===== src/rtl/garage_door_pkg.sv =====
// garage_door_pkg: shared state encoding and default geometry for the door plant model
package garage_door_pkg;
  typedef enum logic [1:0] {IDLE, RAISING, LOWERING, FAULT} door_state_t;
  localparam int TRAVEL_STEPS_DEF = 16;
  localparam int STEP_CYCLES_DEF = 4;
endpackage


===== src/rtl/door_step_timer.sv =====
// door_step_timer: counts motor-drive cycles and pulses tc when a full position step completes
module door_step_timer #(
  parameter int STEP_CYCLES = 4
) (
  input  logic clk,
  input  logic rst,
  input  logic enable,
  input  logic clear,
  output logic tc
);
  localparam int CW = STEP_CYCLES > 1 ? $clog2(STEP_CYCLES) : 1;
  localparam logic [CW-1:0] LAST = CW'(STEP_CYCLES - 1);
  logic [CW-1:0] cnt, base;
  // clear discards the partial step but still lets this edge count as the first drive cycle
  assign base = clear ? '0 : cnt;
  assign tc = enable && base == LAST;
  // count while driven; idle, terminal count and reset all return to zero
  always_ff @(posedge clk)
    cnt <= (rst || !enable || tc) ? '0 : base + 1'b1;
endmodule


===== src/rtl/garage_door_actuator.sv =====
// garage_door_actuator: door plant model turning motor commands into position and limit switches
module garage_door_actuator
  import garage_door_pkg::*;
#(
  parameter int TRAVEL_STEPS = TRAVEL_STEPS_DEF,
  parameter int STEP_CYCLES = STEP_CYCLES_DEF,
  localparam int POS_W = $clog2(TRAVEL_STEPS + 1)
) (
  input  logic             CLK,
  input  logic             RST,
  input  logic             UP_M,
  input  logic             DN_M,
  output logic             UP_Max,
  output logic             DN_Max,
  output logic [POS_W-1:0] Position,
  output logic             Moving,
  output logic             Fault
);
  localparam logic [POS_W-1:0] TOP = POS_W'(TRAVEL_STEPS);
  door_state_t state, ns, nxt;
  logic en, rev, step;
  logic [POS_W-1:0] pos_n;
  // next state from commands and current position; a step landing on a limit stops motion at once
  always_comb begin
    ns = (UP_M && DN_M) ? FAULT :
         (UP_M && Position != TOP) ? RAISING :
         (DN_M && Position != '0) ? LOWERING : IDLE;
    en = !RST && (ns == RAISING || ns == LOWERING);
    rev = (state == RAISING && ns == LOWERING) || (state == LOWERING && ns == RAISING);
    pos_n = !step ? Position : ns == RAISING ? Position + 1'b1 : Position - 1'b1;
    nxt = (step && (pos_n == TOP || pos_n == '0)) ? IDLE : ns;
  end
  door_step_timer #(.STEP_CYCLES(STEP_CYCLES)) u_timer (
    .clk(CLK),
    .rst(RST),
    .enable(en),
    .clear(rev),
    .tc(step)
  );
  // state, position and all outputs registered together so limits track the position edge
  always_ff @(posedge CLK) begin
    if (RST) begin
      state <= IDLE;
      Position <= '0;
      UP_Max <= 1'b0;
      DN_Max <= 1'b1;
      Moving <= 1'b0;
      Fault <= 1'b0;
    end else begin
      state <= nxt;
      Position <= pos_n;
      UP_Max <= pos_n == TOP;
      DN_Max <= pos_n == '0;
      Moving <= nxt == RAISING || nxt == LOWERING;
      Fault <= ns == FAULT;
    end
  end
endmodule


===== config.mk =====
export PLATFORM = asap7
export DESIGN_NAME = garage_door_actuator
export DESIGN_NICKNAME = d
export VERILOG_FILES = /design/src/rtl/garage_door_pkg.sv /design/src/rtl/door_step_timer.sv /design/src/rtl/garage_door_actuator.sv
export SDC_FILE = /design/constraint.sdc
export NUM_CORES = 1
export LEC_CHECK = 0
export BUFFER_PORTS_ARGS = -buffer_cell BUFx2_ASAP7_75t_R
export CAP_MARGIN = 30
export CORE_MARGIN = 0.75
export CORE_UTILIZATION = 38
export CORNER = TC
export DETAILED_ROUTE_END_ITERATION = 10
export GPL_TIMING_DRIVEN = 0
export PLACE_DENSITY = 0.66
export SYNTH_ARGS = -nofsm -noshare
export SYNTH_HDL_FRONTEND = slang
export SYNTH_HIERARCHICAL = 1
export SYNTH_MINIMUM_KEEP_SIZE = 0
export SYNTH_SLANG_ARGS = --single-unit

===== constraint.sdc =====
# times in ps, capacitances in fF
create_clock -name CLK -period 450 [get_ports CLK]
set_clock_uncertainty 5 [all_clocks]
set_input_delay 45 -clock CLK [delete_from_list [all_inputs] [get_ports CLK]]
set_output_delay 45 -clock CLK [all_outputs]
set_load 3 [all_outputs]

==> run_results.csv, run 1 <==
group,metric,value,unit
placed_design,placed_area,13.4,µm²
detailed_routing,detail-route-antenna-nets,0,
yosys,synth.area.top_cells,"DFFHQNx1, INVx1, XNOR2x2, OR3x1, OA211x2",
global_routing,grt_use_m4,2.14,%
clock_network,cts_made_buffers,3,
yosys,synth.most_common_cell,"INVx1",
pwr,pwr-share-seq,50.9,%
timing,drv_slew,0,
final_layout,num-nets-final,125,
min_path,min_from,"UP_M",
pwr,power.switching,0.0154,mW
detailed_routing,wire_per_inst,1.30,µm
global_routing,grt.total_usage,5.57,%
clock_network,clock-root-buffer,"BUFx2",
detailed_routing,first_pass_iters,2,
yosys,synth_cell_types,32,
setup_path,r2r-end,"UP_Max",
clock_network,ctsLongestPathBuffers,2,
setup_path,critPathTopFamily,"simple AND/OR/NAND/NOR gates",
die,die_w,6.96,µm
clock_network,clk_pin_slew,27,ps
timing,hold_slack,18.8,ps
yosys,synth_top_area_share,33.5,%
timing,min_period_over_period,97.0,%
die,start_util,40.8,%
flow_run,max_cap_viol_count,0,
setup_path,timing_worst_setup_path_type,"reg2reg",
placed_design,io_buffers,12,
final_layout,drive_above_1_share,46.2,%
clock_network,cts.htree.levels,1,
placed_design,dp_hpwl,150,µm
pwr,leakagePower,15.9,nW
timing,min_period,437,ps
detailed_routing,wl,204,µm
global_routing,grt_first_pass_wirelength,347,µm
pwr,intPower,0.0526,mW
setup_path,path_cells,"AND4x2, AND2x4, OR3x1, OR3x1, OAI21x1, INVx1, AND4x1, BUFx6f, NAND2x1, OR4x1, AND5x1, XNOR2x1, AND3x1, AND3x2",
global_routing,grt_util_m3,11.2,%
timing,worstMarginPinSlew,88.5,ps
timing,slew_headroom,72.4,%
yosys,synth_seq_cells,13,
final_layout,diodes,0,
pwr,powerDensity,4590,nW/µm²
yosys,ys.warnings.count,33,
global_routing,grt_max_degree,10,
detailed_routing,drc,0,
timing,max_freq,2.29,GHz
timing,hold_violations,0,
yosys,synth_common_cells,"INVx1, DFFHQNx1, OR3x1",
min_path,holdPathStages,2,
yosys,synth_fp_nets,97,
setup_path,crit_slowest_cell,"DFFHQNx2",
detailed_routing,first_iter_violations,4,
yosys,syn_area,11.3,µm²
global_routing,gr-total-overflow,0,
yosys,yosys.area.top_type,"DFFHQNx1",
yosys,synthArstFlopShare,0,%
timing,setup_viol,0,
global_routing,grt.busiest_layer,"M2",
detailed_routing,vias,868,
detailed_routing,drt-vias-per-instance,5.53,
pwr,peakVddDrop,1.83,mV
status,outcome,"finished clean",
setup_path,endpoint_kind,"flop",
clock_network,worstSkewPairLatency,43,ps
setup_path,critPathBufInv,2,
setup_path,crit_top_cell,"OR3x1",
setup_path,critPathLaunchType,"flop",
pwr,total_power,0.0681,mW
setup_path,cp_max_fo,5,
setup_path,max_stage_delay,65,ps
yosys,syn_inst,92,
setup_path,r2r_cells,14,
pwr,p_comb_share,7.9,%
yosys,ys.flop_type,"DFFHQNx1",
global_routing,grt_pass1_vias,808,
clock_network,cts_tree,"built",
global_routing,grt.m2_usage,11.4,%
setup_path,crit_required,479,ps
min_path,hold_path_end,"Fault",
die,coreArea,27.7,µm²
final_layout,area_growth,31.2,%
min_path,hp-class,"in2reg",
die,ios,13,
setup_path,regToRegStartpoint,"Position[0]",
yosys,postSynthAreaPerCell,0.123,µm²
die,rows,19,
clock_network,holdBufCountCts,0,
die,die_h,6.96,µm
final_layout,stdcell_area,14.8,µm²
pwr,p_clk_share,41.2,%
placed_design,gp_congestion,0.481,
die,dieArea,48.4,µm²
pwr,switching_share,22.7,%
setup_path,cp.arrival,466,ps
setup_path,r2r_slack,13,ps
yosys,ys_seq_area_share,33.5,%
clock_network,cts.sinks,13,
[power groups by stage]
stage,registers [mW],clock network (mW),logic [mW]
final,0.0347,0.0281,0.00535
after global placement,0.0361,0,0.00526
after CTS,0.0347,0.0280,0.00536
after floorplan,0.0361,0,0.00383
after global routing,0.0347,0.0296,0.00568
after detailed placement,0.0361,0,0.00534
[registers in the layout (all words and copies together) (netlist names)]
| register | count |
|---|---|
| Position | 5 |
| state | 2 |
| u_timer/cnt | 2 |
| DN_Max | 1 |
| Fault | 1 |
| Moving | 1 |
| UP_Max | 1 |
[repair_timing]
action,in CTS,in global routing
setup buffers,4,6
cloned,0,1
endpoints found under the setup margin,5,5
resized for setup,0,3
pin swaps,1,7
[per-stage QoR]
stage                     setup TNS, ps  worst slack (ps)  std cells  utilization, %
after floorplan                       0              1.55         92               -
after CTS                             0             0.952        150            51.1
after detailed placement          -72.4             -23.3        142            48.3
after global placement            -71.0             -23.0        142            48.3
after global routing             -0.654            -0.654        157            53.6
final                                 0              13.3        157            53.6
[area by class of cell]
| class | instances | area (µm²) |
|---|---|---|
| fill | 155 | 12.9 |
| inverter | 22 | 1.05 |
| timing repair buffer | 23 | 1.82 |
| buffer | 2 | 0.219 |
| multi-input combinational | 55 | 6.40 |
| tap | 38 | 1.11 |
| clock buffer | 4 | 0.423 |
| sequential | 13 | 3.82 |
[cell families (layout without fill, tap and decap cells)]
group / Yosys count / in the layout / share of synthesized area, %
AOI/OAI and AO/OA: 12 / 12 / 13.1
xor gates and xnor gates: 7 / 7 / 10.3
adders and majority gates: 1 / 1 / 1.80
buffers and inverters: 24 / 51 / 10.4
DFF: 13 / 13 / 33.5
and+or+nand+nor: 35 / 35 / 30.8
[how the worst max path moves through the flow]
stage	end	slack, ps	from	depth (start not counted)
floorplan	UP_Max	2	Position[0]	14
global placement	UP_Max	-23	Position[2]	14
detailed placement	UP_Max	-23	Position[2]	14
CTS	UP_Max	1	Position[2]	14
global route	UP_Max	-0.7	Position[0]	14
finish	UP_Max	13	Position[0]	14
[placed cells by master (no fill, tap or decap), types with 3 or more instances in the layout]
cell type,count
AND2x2,4
AND4x2,3
BUFx2,17
BUFx3,10
DFFHQNx1,11
INVx1,19
NAND2x1,3
NOR2x1,4
OA211x2,4
OR3x1,6
XNOR2x2,4
[metal layers]
metal / up-vias / wire length, µm
M1: 353 / -
M2: 461 / 76
M3: 43 / 109
M4: 11 / 12
M5: 0 / 6
M6: 0 / 0
M7: - / 0
Power figures use the tool's default switching activity.
==> inputs of run 2 (changes only) <==
--- a/config.mk
+++ b/config.mk
@@ -8,11 +8,12 @@
 export BUFFER_PORTS_ARGS = -buffer_cell BUFx2_ASAP7_75t_R
 export CAP_MARGIN = 30
 export CORE_MARGIN = 0.75
-export CORE_UTILIZATION = 38
+export CORE_UTILIZATION = 50
 export CORNER = TC
 export DETAILED_ROUTE_END_ITERATION = 10
 export GPL_TIMING_DRIVEN = 0
-export PLACE_DENSITY = 0.66
+export PLACE_DENSITY = 0.8
+export SETUP_SLACK_MARGIN = 30.0
 export SYNTH_ARGS = -nofsm -noshare
 export SYNTH_HDL_FRONTEND = slang
 export SYNTH_HIERARCHICAL = 1
==> run 2 against run 1 <==
Compared with the run above: die area decreased by 19%; highest routed layer unchanged; critical path depth unchanged; register-to-register slack better by 6 ps; flip-flop and latch count stayed put; clock power is essentially flat; sequential share of layout area is 0.62 points lower; hold slack got worse by 0.72 ps; clock-buffer cell count is the same; setup slack gained 5.6 ps.
==> run_results.csv, run 2 (synthesis results as in run 1) <==
group,metric,value,unit
status,outcome,"finished clean",
global_routing,grt_pass1_vias,851,
final_layout,layout_common_cells,"INVx1, BUFx2, DFFHQNx1, BUFx3, OR3x1",
final_layout,multiInputGateArea,6.46,µm²
setup_path,crit_slowest_cell,"DFFHQNx2",
placed_design,dp_hpwl,147,µm
detailed_routing,wl,219,µm
die,rows,17,
detailed_routing,first_iter_violations,20,
clock_network,clk_pin_slew,27,ps
timing,hold_violations,0,
setup_path,cp.arrival,461,ps
timing,min_period,431,ps
timing,worstMarginPinSlew,55.6,ps
setup_path,crit_required,480,ps
setup_path,max_stage_delay,65,ps
final_layout,ff_latch_area,3.81,µm²
timing,min_period_over_period,95.8,%
final_layout,num-nets-final,128,
final_layout,largestRegisters,"Position x5, state x2, u_timer/cnt x2",
die,start_util,52.5,%
placed_design,place_ws,-22.7,ps
placed_design,gp_congestion,0.506,
final_layout,final_common_cell,"INVx1",
detailed_routing,vias,872,
setup_path,critPathBufInv,3,
final_layout,largest_register,"Position",
min_path,hp-class,"in2reg",
detailed_routing,wire_per_inst,1.40,µm
pwr,powerDensity,4500,nW/µm²
pwr,peakVddDrop,1.78,mV
timing,setup_viol,0,
clock_network,clock-root-buffer,"BUFx2",
setup_path,cp_max_fo,4,
global_routing,grt.total_usage,8.21,%
placed_design,io_buffers,12,
clock_network,ctsLongestPathBuffers,2,
final_layout,fin_util,70.3,%
timing,slew_headroom,82.6,%
placed_design,placed_area,13.3,µm²
timing,rsz0062_at_grt,"true",
setup_path,crit_top_cell,"OR3x1",
final_layout,nFillCells,109,
timing,max_freq,2.32,GHz
clock_network,holdBufCountCts,0,
final_layout,area_growth,33.9,%
final_layout,stdcell_area,15.1,µm²
die,die_w,6.26,µm
clock_network,cts.htree.levels,1,
final_layout,largest_reg_flops,5,
die,dieArea,39.1,µm²
flow_run,max_cap_viol_count,0,
global_routing,grt_max_degree,9,
detailed_routing,drc,0,
die,coreArea,21.6,µm²
clock_network,cts_tree,"built",
timing,finalWorstSetupSlack,19.0,ps
timing,hold_slack,18.1,ps
setup_path,endpoint_kind,"flop",
global_routing,grt_first_pass_wirelength,370,µm
detailed_routing,first_pass_iters,4,
setup_path,timing_worst_setup_path_type,"reg2reg",
clock_network,cts_made_buffers,3,
die,ios,13,
setup_path,path_cells,"AND4x2, AND2x4, OR3x1, OR3x1, OAI21x1, INVx1, AND4x1, BUFx6f, BUFx4f, NAND3x1, AND5x1, XNOR2x1, AND3x1, AND3x2",
setup_path,critPathLaunchType,"flop",
clock_network,cts.sinks,13,
detailed_routing,detail-route-antenna-nets,0,
clock_network,worstSkewPairLatency,43,ps
setup_path,critPathTopFamily,"simple AND/OR/NAND/NOR gates",
pwr,leakagePower,16.9,nW
global_routing,gr-total-overflow,0,
detailed_routing,drt-vias-per-instance,5.59,
final_layout,drive_above_1_share,47.5,%
die,die_h,6.26,µm
final_layout,diodes,0,
timing,drv_slew,0,
[run 2: routing by layer]
| layer | wire length (µm) | vias up | GRT usage, % | share of wire [%] |
|---|---|---|---|---|
| M7 | 0 | - | 0 | 0 |
| M6 | 0 | 0 | 0 | 0 |
| M5 | 6 | 0 | 2.67 | 2.7 |
| M4 | 19 | 12 | 2.69 | 8.7 |
| M3 | 117 | 53 | 18.3 | 53 |
| M2 | 74 | 449 | 16.0 | 34 |
| M1 | - | 358 | - | - |
[run 2: final timing paths]
kind	start	endpoint	slack, ps	depth (start not counted)
setup / recovery	Position[0]	UP_Max	19	14
hold / removal	UP_M	Fault	18	2
setup reg to reg	Position[0]	UP_Max	19	14
hold reg to reg	u_timer/cnt[1]	u_timer/cnt[1]	68	2
[run 2: repair_timing]
action | 4_1_cts | 5_1_grt
setup buffers | 11 | 3
endpoints found under the setup margin | 7 | 7
pin swaps | 11 | 8
gates cloned | 0 | 0
resized for setup | 3 | 0
[run 2: power by group]
part	total, mW	switching (mW)	internal, mW
clock network	0.0280	0.0119	0.0161
registers	0.0347	0.000275	0.0344
logic	0.00545	0.00329	0.00214
total	0.0682	0.0155	0.0527
[run 2: cell type report]
class | instances | area share, %
Timing Repair Buffer | 26 | 14.4
Buffer | 2 | 1.44
Sequential cell | 13 | 25.1
Inverter | 22 | 7.03
Multi-Input combinational cell | 55 | 42.6
Tap cell | 34 | 6.54
Clock buffer | 4 | 2.79
[run 2: through the flow]
step / TNS (ps) / instances / total power, mW
3_5_place_dp: -65.5 / 138 / 0.0415
3_3_place_gp: -54.3 / 138 / 0.0414
4_1_cts: 0 / 153 / 0.0683
2_1_floorplan: 0 / 92 / 0.0400
6_report: 0 / 156 / 0.0682
5_1_grt: 0 / 156 / 0.0704
